**src/rtl/pc_sequencer_if.sv**
```systemverilog
// pc_sequencer_if: fetch-control inputs and PC/status outputs of the next-PC sequencer
interface pc_sequencer_if;
  logic        stall, br_taken, jmp, exc_req, eret;
  logic [31:0] br_target, jmp_target, epc;
  logic [31:0] pc, bad_addr;
  logic [9:0]  im_index;
  logic        in_slot, fetch_exc;
  modport master (output stall, br_taken, br_target, jmp, jmp_target, exc_req, eret, epc,
                  input  pc, im_index, in_slot, fetch_exc, bad_addr);
  modport slave  (input  stall, br_taken, br_target, jmp, jmp_target, exc_req, eret, epc,
                  output pc, im_index, in_slot, fetch_exc, bad_addr);
endinterface

```
**src/rtl/pc_sequencer.sv**
```systemverilog
// pc_sequencer: MIPS next-PC controller with one delay slot, exception entry and eret
module pc_sequencer #(
  parameter logic [31:0] RESET_PC   = 32'h0000_3000,
  parameter logic [31:0] EXC_VECTOR = 32'h0000_4180
) (
  input  logic clk,
  input  logic reset,
  pc_sequencer_if.slave bus
);
  typedef enum logic {RUN, SLOT} state_t;
  state_t      r_state, w_state;
  logic [31:0] r_pc, w_pc, r_tgt, w_tgt, r_bad, w_bad;
  logic        r_fexc, w_fexc;
  always_comb begin
    w_state = r_state;
    w_pc    = r_pc;
    w_tgt   = r_tgt;
    w_bad   = r_bad;
    w_fexc  = 1'b0;
    if (bus.exc_req || bus.eret) begin
      w_pc    = bus.exc_req ? EXC_VECTOR : bus.epc;
      w_state = RUN;
      w_tgt   = '0;
    end else if (!bus.stall) begin
      if (r_state == RUN) begin
        w_pc = r_pc + 32'd4;
        if (bus.br_taken || bus.jmp) begin
          w_tgt   = bus.br_taken ? bus.br_target : bus.jmp_target;
          w_state = SLOT;
        end
      end else begin
        // misaligned targets become exception entry instead of a fetch
        w_pc    = (r_tgt[1:0] == 2'b00) ? r_tgt : EXC_VECTOR;
        w_bad   = (r_tgt[1:0] == 2'b00) ? r_bad : r_tgt;
        w_fexc  = (r_tgt[1:0] != 2'b00);
        w_state = RUN;
      end
    end
  end
  always_ff @(posedge clk or negedge reset) begin
    if (!reset) begin
      r_state <= RUN;
      r_pc    <= RESET_PC;
      r_tgt   <= '0;
      r_bad   <= '0;
      r_fexc  <= 1'b0;
    end else begin
      r_state <= w_state;
      r_pc    <= w_pc;
      r_tgt   <= w_tgt;
      r_bad   <= w_bad;
      r_fexc  <= w_fexc;
    end
  end
  assign bus.pc        = r_pc;
  assign bus.im_index  = r_pc[11:2];
  assign bus.in_slot   = (r_state == SLOT);
  assign bus.fetch_exc = r_fexc;
  assign bus.bad_addr  = r_bad;
endmodule

```
**src/flat_wrapper.sv**
```systemverilog
// flat-port wrapper written by rule: the top's interface ports become plain ports
module pc_sequencer_flat 
#(
  parameter logic [31:0] RESET_PC   = 32'h0000_3000,
  parameter logic [31:0] EXC_VECTOR = 32'h0000_4180
)
  (clk, reset, bus_stall, bus_br_taken, bus_br_target, bus_jmp, bus_jmp_target, bus_exc_req, bus_eret, bus_epc, bus_pc, bus_im_index, bus_in_slot, bus_fetch_exc, bus_bad_addr);
  pc_sequencer_if bus_i ();
  input  logic clk;
  input  logic reset;
  input wire logic [$bits(bus_i.stall)-1:0] bus_stall;
  input wire logic [$bits(bus_i.br_taken)-1:0] bus_br_taken;
  input wire logic [$bits(bus_i.br_target)-1:0] bus_br_target;
  input wire logic [$bits(bus_i.jmp)-1:0] bus_jmp;
  input wire logic [$bits(bus_i.jmp_target)-1:0] bus_jmp_target;
  input wire logic [$bits(bus_i.exc_req)-1:0] bus_exc_req;
  input wire logic [$bits(bus_i.eret)-1:0] bus_eret;
  input wire logic [$bits(bus_i.epc)-1:0] bus_epc;
  output wire logic [$bits(bus_i.pc)-1:0] bus_pc;
  output wire logic [$bits(bus_i.im_index)-1:0] bus_im_index;
  output wire logic [$bits(bus_i.in_slot)-1:0] bus_in_slot;
  output wire logic [$bits(bus_i.fetch_exc)-1:0] bus_fetch_exc;
  output wire logic [$bits(bus_i.bad_addr)-1:0] bus_bad_addr;
  assign bus_i.stall = bus_stall;
  assign bus_i.br_taken = bus_br_taken;
  assign bus_i.br_target = bus_br_target;
  assign bus_i.jmp = bus_jmp;
  assign bus_i.jmp_target = bus_jmp_target;
  assign bus_i.exc_req = bus_exc_req;
  assign bus_i.eret = bus_eret;
  assign bus_i.epc = bus_epc;
  assign bus_pc = bus_i.pc;
  assign bus_im_index = bus_i.im_index;
  assign bus_in_slot = bus_i.in_slot;
  assign bus_fetch_exc = bus_i.fetch_exc;
  assign bus_bad_addr = bus_i.bad_addr;
  pc_sequencer #(.RESET_PC(RESET_PC), .EXC_VECTOR(EXC_VECTOR)) u_core (.clk(clk), .reset(reset), .bus(bus_i));
endmodule
```
**config.mk**
```make
export PLATFORM = ihp-sg13g2
export DESIGN_NAME = pc_sequencer_flat
export DESIGN_NICKNAME = d
export VERILOG_FILES = /design/src/rtl/pc_sequencer_if.sv /design/src/rtl/pc_sequencer.sv /design/src/flat_wrapper.sv
export SDC_FILE = /design/constraint.sdc
export NUM_CORES = 1
export LEC_CHECK = 0
export BUFFER_PORTS_ARGS = -buffer_cell sg13g2_buf_1
export CORE_MARGIN = 20
export CORE_UTILIZATION = 53
export CTS_BUF_LIST = sg13g2_buf_16
export CTS_CLUSTER_SIZE = 6
export DETAILED_ROUTE_END_ITERATION = 16
export GPL_ROUTABILITY_DRIVEN = 0
export GPL_TIMING_DRIVEN = 1
export PLACE_DENSITY = 0.82
export REMOVE_ABC_BUFFERS = 1
export SYNTH_ARGS = -nofsm -noshare
export SYNTH_HDL_FRONTEND = slang
export SYNTH_SLANG_ARGS = --single-unit
```
**constraint.sdc**
```tcl
create_clock -name clk -period 1.8 [get_ports clk]
set_input_delay 0.45 -clock clk [delete_from_list [all_inputs] [get_ports clk]]
set_output_delay 0.45 -clock clk [all_outputs]
set_load 0.02 [all_outputs]
```
### Word-level counts from Yosys, hierarchy flattened

Cells that the tools add are included.

| cells by class | value |
|---|---|
| add/subtract/negate cells | 1 |
| bitwise gates (word level) | 3 |
| equal/unequal tests | 2 |
| reduce and logical (&&, ||, !) cells | 7 |
| multiplexer cells | 17 |

Operators with widths:

| kind | count |
|---|---|
| two-way mux 32 bit | 10 |
| adder 32 x 3 -> 32 bit (second input constant) | 1 |
| two-way mux 1 bit | 7 |
| AND reduction 4 bit | 1 |
| nonzero test 2 bit | 2 |
| inverter 1 bit | 3 |
| AND reduction 3 bit | 1 |
| logical NOT 2 bit | 1 |
| logical OR 1 bit | 2 |
| != test 2 x 1 -> 1 bit (second input constant) | 1 |
| != test 2 bit (second input constant) | 1 |

| word-level totals | value |
|---|---|
| output and inout bits | 76 |
| bits of input ports | 103 |
| register bits | 98 |
| logic and storage cells | 35 |

### Longest topological paths before layout

Gate-level depths: netlist of the first run.

| logic depth | value |
|---|---|
| depth in word-level cells | 5 |
| gate-level depth with buffers | 8 |
| mapped depth without buffers | 5 |

### Worst setup path after synthesis of the first run

Ideal clock, no wire load.

| timing | value |
|---|---|
| path type | input to register |
| from | input port bus_eret |
| to | register u_core.r_bad[0] (netlist: u_core.bus.bad_addr[0]) |
| stages | 6 |
| library setup time | 0.122 ns |
| buffers on the path | 3 |
| arrival time | 1.280 ns |
| path slack | 0.398 ns |
| required time | 1.678 ns |
| path through | or2_1 > buf_1 > nor3_1 > buf_1 > buf_1 > mux2_1 |

| between the ends | value |
|---|---|
| longest elaborated chain between the ends | 3 |

Ends and longest elaborated chain:

| element | line | RTL |
|---|---|---|
| start: declaration | flat_wrapper.sv:17 | `input wire logic [$bits(bus_i.eret)-1:0] bus_eret;` |
| logical OR 1 bit | pc_sequencer.sv:20 | `if (bus.exc_req \|\| bus.eret) begin` |
| inverter 1 bit (no line) | - |  |
| AND reduction 4 bit (no line) | - |  |
| end signal: assignment | pc_sequencer.sv:51 | `r_bad <= w_bad;` |
| end: declaration | pc_sequencer.sv:12 | `logic [31:0] r_pc, w_pc, r_tgt, w_tgt, r_bad, w_bad;` |

No other way between the ends.
A chain may end at the register's enable or synchronous reset.

### Worst setup path in the final report of the first run

| timing | value |
|---|---|
| from | register u_core.r_pc[6] (netlist: u_core.bus.pc[6]) |
| to | register u_core.r_pc[23] (netlist: u_core.bus.pc[23]) |

| between the ends | value |
|---|---|
| longest elaborated chain between the ends | 4 |

Ends and longest elaborated chain:

| element | line | RTL |
|---|---|---|
| start: declaration | pc_sequencer.sv:12 |  |
| start signal: assignment | pc_sequencer.sv:49 | `r_pc <= w_pc;` |
| adder 32 x 3 -> 32 bit | pc_sequencer.sv:26 | `w_pc = r_pc + 32'd4;` |
| two-way mux 32 bit | pc_sequencer.sv:25 | `if (r_state == RUN) begin` |
| two-way mux 32 bit | pc_sequencer.sv:24 | `end else if (!bus.stall) begin` |
| two-way mux 32 bit | pc_sequencer.sv:20 |  |

No other way between the ends. The select of a mux whose other input is x is not followed.

==> impl_metrics.json, run 1 <==
{
  "layout_commonest_cell": "buf_1",
  "grt_usage_pct": 11.60,
  "cts_sinks": 98,
  "layout_common_cells": "buf_1, dfrbpq_1, o21ai_1, a21oi_1, nor2_1",
  "ys_seq_area_share_pct": 47.93,
  "multi_input_area_mm2": 0.004554,
  "grt_pass1_vias": 5596,
  "drv_fanout": 1,
  "synthCells": 643,
  "cts_tree": "built",
  "worst_pin_slew_ns": 0.4050,
  "ios": 179,
  "grt_pass1_wl_mm": 40.61,
  "nWellTaps": 0,
  "relSlewSlack_pct": 83.85,
  "netlist.area_leader.share_pct": 47.93,
  "postRouteAntennaNets": 0,
  "drtIter0Drc": 390,
  "crit_fanout": 8,
  "finalInstanceArea_mm2": 0.01241,
  "core_mm2": 0.01816,
  "drive_above_1_share_pct": 3.973,
  "cpPeakStageDelay_ns": 0.33,
  "place_area_mm2": 0.01156,
  "rows": 35,
  "avgRoutedWirePerCell_um": 30.84,
  "clock.fmax_mhz": 644.4,
  "place_hpwl_mm": 21.90,
  "ys_ff_latch": 98,
  "finalMaxSlewViolations": 0,
  "drc": 0,
  "skew_ns": 0.01462,
  "drt-total-wl_mm": 27.17,
  "htreeDepth": 4,
  "antenna_found_initial": 0,
  "die-area_mm2": 0.03150,
  "clkTransAtPathRegs_ns": 0.03,
  "rsz0062_at_grt": "no",
  "cts_hold_buf": 0,
  "syn_to_final_growth_pct": 23.87,
  "max_cap_viol_count": 0,
  "fin_nets": 972,
  "fin_crit_sh_pct": 86.22,
  "hold_path_class": "flip-flop to flip-flop",
  "clkLatencyLatePin_ns": 0.22,
  "whs_ns": 0.3134,
  "die_x_um": 177.5,
  "synth.cell_area_mm2": 0.01002,
  "status": "complete, but fails checks",
  "cts_resized": 0,
  "path_delay_family": "simple AND/OR/NAND/NOR gates",
  "regArea_mm2": 0.004801,
  "cp.buffers_inverters": 1,
  "cts_inserted_buffers": 17,
  "cp_data_arrival_time_ns": 1.64,
  "viasPerCell": 6.530,
  "start_util_pct": 55.15,
  "fp.dieH_um": 177.5,
  "cpMaxStageDelayCell": "nand4_1",
  "end_kind": "flip-flop",
  "synth.area.top_cells": "dfrbpq_1, mux2_1, o21ai_1",
  "cts_buffer_depth": 2,
  "hold_viol_final": 0,
  "grt_max_degree": 17,
  "power.density_mw_per_mm2": 461.6,
  "grt_overflow_total": 0,
  "start_kind": "flip-flop",
  "critPathRequiredTime_ns": 1.89,
  "setup_viol": 0,
  "yosysTopAreaCell": "dfrbpq_1",
  "vias": 5753,
  "antenna_cells": 0,
  "port_buffers": 178,
  "cts_root_buf": "buf_16",
  "peakVddDrop_v": 0.004050,
  "cts_post_setup_buffers_inserted": 0,
  "cp_cell_sequence": "nand4_1, nor4_2, buf_1, nand3_1, a21o_1, a22oi_1",
  "yosysWarningCount": 1,
  "fillerInstances": 897,
  "dr.pass1.iters": 5,
  "synth_cell_types": 28,
  "leakage_nw": 430.7,
  "path_class": "flip-flop to flip-flop",
  "violations": "max-fanout violations",
  "syn_avg_cell_area_um2": 15.58,
  "layout_min_cycle_time_ns": 1.552
}
## layer usage
metal / up-vias / GRT usage [%] / wire [um]
Metal4: 19 / 0.1448 / 1662
Metal2: 2636 / 31.34 / 14430
Metal5: - / 0 / 62
Metal3: 299 / 16.70 / 11020
Metal1: 2799 / - / -
## cell families (layout without fill, tap and decap cells)
group                  Yosys count  in the layout  synth area share [%]
AND/OR/NAND/NOR                246            246                 21.83
AO/OA/AOI/OAI                  167            167                 16.90
buffers and inverters           94            332                 6.611
multiplexers                    34             34                 6.159
XOR/XNOR                         4              4                0.5796
flip-flops                      98             98                 47.93
## metrics by stage
| step | utilization (%) | cells | setup TNS [ns] | worst slack (ns) | power [mW] |
|---|---|---|---|---|---|
| 2_1_floorplan | - | 580 | -72.93 | -1.148 | 3.402 |
| 3_3_place_gp | 63.66 | 850 | 0 | 0.2409 | 3.651 |
| 3_5_place_dp | 63.66 | 850 | 0 | 0.1768 | 3.677 |
| 4_1_cts | 68.32 | 881 | 0 | 0.2966 | 5.737 |
| 5_1_grt | 68.32 | 881 | 0 | 0.1139 | 5.879 |
| 6_report | 68.32 | 881 | 0 | 0.2481 | 5.727 |
## worst register-to-register path, stage delays in order, from the launching register on
cell and delay [ns]:
dfrbpq_1 0.26, nand4_1 0.33, nor4_2 0.32, buf_1 0.18, nand3_1 0.11, a21o_1 0.14, a22oi_1 0.08
## final timing paths
path / start / endpoint / slack, ns / depth (start not counted)
max: u_core.bus.pc[6]$_DFFE_PN0P_ / u_core.bus.pc[23]$_DFFE_PN0P_ / 0.25 / 6
min: u_core.bus.bad_addr[6]$_DFFE_PN0P_ / u_core.bus.bad_addr[6]$_DFFE_PN0P_ / 0.31 / 1
max reg2reg: u_core.bus.pc[6]$_DFFE_PN0P_ / u_core.bus.pc[23]$_DFFE_PN0P_ / 0.25 / 6
min reg2reg: u_core.bus.bad_addr[6]$_DFFE_PN0P_ / u_core.bus.bad_addr[6]$_DFFE_PN0P_ / 0.31 / 1
max in group asynchronous: reset / u_core.bus.bad_addr[16]$_DFFE_PN0P_ / 0.71 / 3
min in group asynchronous: reset / u_core.r_tgt[12]$_DFFE_PN0P_ / 0.66 / 2
## power by group
part / total, mW / switching [mW] / internal, mW
combinational: 0.534 / 0.333 / 0.201
sequential: 3.13 / 0.0739 / 3.06
clock: 2.06 / 0.676 / 1.39
total: 5.73 / 1.08 / 4.64
## sequential cells by signal, indices dropped and copies added (netlist names)
register / flops
u_core.bus.bad_addr: 32
u_core.bus.pc: 32
u_core.r_tgt: 32
u_core.bus.fetch_exc: 1
u_core.bus.in_slot: 1
## cell usage after synthesis
cell and count:
buf_1 59, dfrbpq_1 98, a21oi_1 59, and2_1 11, nand3_1 20, a22oi_1 13, nand2_1 45, nor2_1 57
nor4_2 2, a221oi_1 23, xor2_1 3, and4_1 7, nand4_1 16, nand2b_1 15, and3_1 5, mux2_1 34
o21ai_1 64, a21o_1 8, buf_8 2, buf_2 2, nand3b_1 2, inv_1 31, xnor2_1 1, or2_1 4
or3_1 2, nor3_1 14, nor2b_1 38, nor4_1 8
## area by class of cell
cell class / count / area share, %
multi-input combinational: 451 / 36.70
clock inverter: 14 / 0.6141
inverter: 31 / 1.360
clock buffer: 17 / 6.214
sequential: 98 / 38.69
timing repair buffer: 270 / 16.42
(Power assumes the default switching activity.)
==> inputs of run 2 (changes only) <==
Settings changed: PLACE_DENSITY 0.82 to default, PLACE_DENSITY_LB_ADDON from default to 0.12.
==> impl_metrics.json, run 2 (synthesized netlist as in run 1, its figures left out) <==
{
  "wl_metal3_mm": 11.75,
  "start_util_pct": 55.15,
  "drv_fanout": 1,
  "fin_nets": 977,
  "rsz0062_at_grt": "no",
  "antenna_found_initial": 0,
  "status": "complete, but fails checks",
  "drc": 0,
  "postRouteAntennaNets": 0,
  "highest_layer": "Metal5",
  "clock.fmax_mhz": 663.1,
  "max_cap_viol_count": 0,
  "cts_root_buf": "buf_16",
  "die-area_mm2": 0.03150,
  "critPathRequiredTime_ns": 1.87,
  "vias": 5523,
  "cts_tree": "built",
  "nWellTaps": 0,
  "power_mw": 5.719,
  "fin_setup_tns_ns": 0,
  "drive_above_1_share_pct": 3.273,
  "avgRoutedWirePerCell_um": 29.14,
  "grt_pass1_wl_mm": 39.18,
  "violations": "max-fanout violations",
  "relSlewSlack_pct": 84.98,
  "clkLatencyLatePin_ns": 0.21,
  "skew_ns": 0.004865,
  "cts_post_setup_buffers_inserted": 0,
  "p_int_mw": 4.641,
  "pwr-share-seq_pct": 54.7,
  "core_mm2": 0.01816,
  "end_kind": "flip-flop",
  "syn_to_final_growth_pct": 23.78,
  "fp.dieH_um": 177.5,
  "hold_viol_final": 0,
  "place_hpwl_mm": 21.21,
  "path_class": "flip-flop to flip-flop",
  "grt_max_degree": 17,
  "fin_crit_sh_pct": 83.78,
  "hold_path_class": "flip-flop to flip-flop",
  "die_x_um": 177.5,
  "layout_min_cycle_time_ns": 1.508,
  "grt_usage_pct": 11.07,
  "grt_pass1_vias": 5471,
  "place_area_mm2": 0.01155,
  "netSwitchingPower_mw": 1.077,
  "clkTransAtPathRegs_ns": 0.03,
  "drt-total-wl_mm": 25.82,
  "power.density_mw_per_mm2": 461.2,
  "combinationalPowerShare_pct": 9.1,
  "cp_data_arrival_time_ns": 1.58,
  "cts_hold_buf": 0,
  "place_ws_ns": 0.1032,
  "reg2reg_slack_ns": 0.29,
  "port_buffers": 178,
  "crit_fanout": 6,
  "antenna_cells": 0,
  "setup_viol": 0,
  "layout_common_cells": "buf_1, dfrbpq_1, o21ai_1, a21oi_1, nor2_1",
  "cts_sinks": 98,
  "cts_inserted_buffers": 17,
  "worst_pin_slew_ns": 0.3767,
  "finalMaxSlewViolations": 0,
  "htreeDepth": 4,
  "start_kind": "flip-flop",
  "grt_overflow_total": 0,
  "dr.pass1.iters": 5,
  "viasPerCell": 6.234,
  "pwr-share-clk_pct": 36.2,
  "layout_commonest_cell": "buf_1",
  "ios": 179,
  "finalInstanceArea_mm2": 0.01240,
  "leakage_nw": 428.3,
  "fin_ws_ns": 0.2920,
  "routed-wl-metal4_um": 913,
  "drtIter0Drc": 306,
  "peakVddDrop_v": 0.009457,
  "p_sw_share_pct": 18.83,
  "cts_resized": 0,
  "wl_metal2_mm": 13.13,
  "cts_buffer_depth": 2,
  "rows": 35
}
==> run 2: cell types whose count changed in the layout (fill, tap and decap cells not counted), sizes merged <==
cell  before  now
buf      287  292
==> run 2: area by class of cell <==
class | count | area, um2
clock buffer | 17 | 771.1
sequential | 98 | 4801
multi-input combinational | 451 | 4554
inverter | 31 | 168.7
fill | 899 | 5763
clock inverter | 14 | 76.20
timing repair buffer | 275 | 2029
==> run 2: metrics by stage <==
step           instances  hold slack, ns  util (%)
2_1_floorplan        580          0.3096         -
3_3_place_gp         853          0.3044     63.53
3_5_place_dp         855          0.3077     63.61
4_1_cts              886          0.3162     68.27
5_1_grt              886          0.3278     68.27
6_report             886          0.3147     68.27
==> run 2: power groups by stage <==
stage	logic, mW	clock network [mW]	registers [mW]
after floorplan	0.218	0	3.18
after global placement	0.506	0	3.15
after detailed placement	0.520	0	3.15
after CTS	0.524	2.08	3.13
after global routing	0.578	2.15	3.14
final	0.521	2.07	3.13
==> run 2: worst max-delay path: stages (launching register included) <==
cell and delay [ns]:
dfrbpq_1 0.25, nand4_1 0.29, nor4_2 0.31, buf_1 0.19, and2_1 0.11, a221oi_1 0.07
a221oi_1 0.15
==> run 2: routing by layer <==
layer / vias up / GRT usage (%)
Metal5: - / 0
Metal4: 2 / 0.1448
Metal3: 177 / 17.68
Metal2: 2534 / 27.59
Metal1: 2810 / -
==> run 2: path summary, 6_finish.rpt <==
kind | startpoint | endpoint | depth (start not counted)
min | u_core.bus.bad_addr[31]$_DFFE_PN0P_ | u_core.bus.bad_addr[31]$_DFFE_PN0P_ | 1
max | u_core.bus.pc[17]$_DFFE_PN0P_ | u_core.bus.pc[21]$_DFFE_PN0P_ | 6
max reg2reg | u_core.bus.pc[17]$_DFFE_PN0P_ | u_core.bus.pc[21]$_DFFE_PN0P_ | 6
max in group asynchronous | reset | u_core.bus.pc[13]$_DFFE_PN1P_ | 5
min in group asynchronous | reset | u_core.bus.pc[16]$_DFFE_PN0P_ | 1
min reg2reg | u_core.bus.bad_addr[31]$_DFFE_PN0P_ | u_core.bus.bad_addr[31]$_DFFE_PN0P_ | 1
==> inputs of run 3 (changes only) <==
Settings changed: CORE_UTILIZATION 53 to 48.
Clock period 1.8 ns to 1.3 ns, I/O delays scaled along.
==> impl_metrics.json, run 3 (synthesized netlist as in run 1, its figures left out) <==
{
  "status": "complete, but fails checks",
  "violations": "max-fanout violations",
  "die_x_um": 184.5,
  "cts_hold_buf": 0,
  "crit_fanout": 4,
  "cts_buffer_depth": 2,
  "post-route-util_pct": 64.36,
  "grt_pass1_wl_mm": 40.02,
  "cp_data_arrival_time_ns": 1.36,
  "core_mm2": 0.02014,
  "critPathRequiredTime_ns": 1.38,
  "whs_ns": 0.2817,
  "regArea_mm2": 0.004806,
  "postRouteAntennaNets": 0,
  "cpMaxStageDelayCell": "dfrbpq_1",
  "die-area_mm2": 0.03403,
  "fp.dieH_um": 184.5,
  "drv_fanout": 1,
  "path_delay_family": "buffers and inverters",
  "setup_viol": 0,
  "drt-total-wl_mm": 26.72,
  "htreeDepth": 4,
  "place_ws_ns": -0.09105,
  "dr.pass1.iters": 5,
  "fin_crit_sh_pct": 98.83,
  "place_hpwl_mm": 21.93,
  "drive_above_1_share_pct": 9.426,
  "cts_root_buf": "buf_16",
  "clkLatencyLatePin_ns": 0.22,
  "place_area_mm2": 0.01195,
  "grt_usage_pct": 10.45,
  "power_mw": 7.967,
  "power.density_mw_per_mm2": 614.6,
  "max_cap_viol_count": 0,
  "rsz0062_at_grt": "yes",
  "start_kind": "flip-flop",
  "hold_path_class": "primary input to flip-flop",
  "relSlewSlack_pct": 87.05,
  "drtIter0Drc": 304,
  "port_buffers": 178,
  "finalMaxSlewViolations": 0,
  "avgRoutedWirePerCell_um": 28.95,
  "layout_commonest_cell": "buf_1",
  "ios": 179,
  "syn_to_final_growth_pct": 29.40,
  "layout_common_cells": "buf_1, dfrbpq_1, o21ai_1, a21oi_1, nor2_1",
  "fin_nets": 1014,
  "holdCritStartpoint": "bus_epc[1]",
  "cts_tree": "built",
  "grt_overflow_total": 0,
  "hold_viol_final": 0,
  "grt_pass1_vias": 5679,
  "rows": 37,
  "antenna_cells": 0,
  "start_util_pct": 49.74,
  "antenna_found_initial": 0,
  "fin_ws_ns": 0.01516,
  "r2r_start": "u_core.bus.pc[15]$_DFFE_PN0P_",
  "grt_max_degree": 17,
  "cpPeakStageDelay_ns": 0.19,
  "leakage_nw": 523.2,
  "path_class": "flip-flop to flip-flop",
  "clock.fmax_mhz": 778.3,
  "viasPerCell": 6.145,
  "worst_pin_slew_ns": 0.3247,
  "cp.buffers_inverters": 4,
  "cp_cell_sequence": "nand4_1, buf_2, nor4_2, buf_2, buf_1, buf_1, a21oi_1, nor2_1, a221oi_1",
  "end_kind": "flip-flop",
  "clkTransAtPathRegs_ns": 0.03,
  "skew_ns": 0.01039,
  "peakVddDrop_v": 0.009806,
  "fillerInstances": 1053,
  "nWellTaps": 0,
  "finalInstanceArea_mm2": 0.01296,
  "startpoint": "u_core.bus.pc[15]$_DFFE_PN0P_",
  "layout_min_cycle_time_ns": 1.285,
  "multi_input_area_mm2": 0.004592,
  "cts_inserted_buffers": 17,
  "drc": 0,
  "vias": 5672,
  "cts_sinks": 98
}
-- run 3: cell types whose count changed in the layout (fill, tap and decap cells not counted), moves of 2 or more --
cell / change
buf_2: +30
dfrbpq_2: +3
nand2_2: +2
nand2_1: -2
nor4_2: +2
and4_1: -2
buf_4: +9
nor4_1: -2
dfrbpq_1: -3
and4_2: +2
buf_8: +8
buf_1: -10
-- run 3: worst min-delay path, stage by stage --
cell,delay [ns]
buf_1,0.05
a22oi_1,0.06
inv_1,0.03
-- run 3: final cells by class --
type,count,share of cell area (%)
clock inverters,14,0.5879
repair buffers,312,19.65
inverters,31,1.302
clock buffers,17,5.949
flip-flops and latches,98,37.08
multi-input cells,451,35.43
-- run 3: per-layer routing --
layer	share of wire [%]	GRT usage [%]	wire [um]
Metal5	0.15	0	39
Metal4	4.5	0.1065	1203
Metal3	47	17.45	12460
Metal2	49	25.08	13020
-- run 3: path summary, 6_finish.rpt --
| check | to | cells past startpoint | slack, ns |
|---|---|---|---|
| min in group asynchronous | u_core.bus.bad_addr[14]$_DFFE_PN0P_ | 1 | 0.44 |
| worst min-delay path | u_core.bus.pc[1]$_DFFE_PN0P_ | 3 | 0.28 |
| worst max-delay path | u_core.bus.pc[19]$_DFFE_PN0P_ | 9 | 0.02 |
| worst max register to register | u_core.bus.pc[19]$_DFFE_PN0P_ | 9 | 0.02 |
| max in group asynchronous | u_core.bus.bad_addr[7]$_DFFE_PN0P_ | 3 | 0.53 |
| worst min register to register | u_core.bus.bad_addr[5]$_DFFE_PN0P_ | 1 | 0.31 |
-- run 3: repair_timing --
| action | in CTS | in global routing |
|---|---|---|
| pin swaps | 2 | 7 |
| setup buffers | 0 | 13 |
| setup endpoints to repair | 3 | 20 |
| gates resized for setup | 3 | 16 |
-- run 3: per-stage QoR --
step / TNS, ns / cells
final: 0 / 923
after global routing: -0.1905 / 923
after CTS: -0.004732 / 910
after detailed placement: -2.891 / 879
after global placement: -2.061 / 879
after floorplan: -100.91 / 580
-- run 3: where the power goes --
part / switching (mW) / internal [mW] / total, mW
logic: 0.474 / 0.308 / 0.782
registers: 0.0838 / 4.24 / 4.32
clock network: 0.945 / 1.92 / 2.86
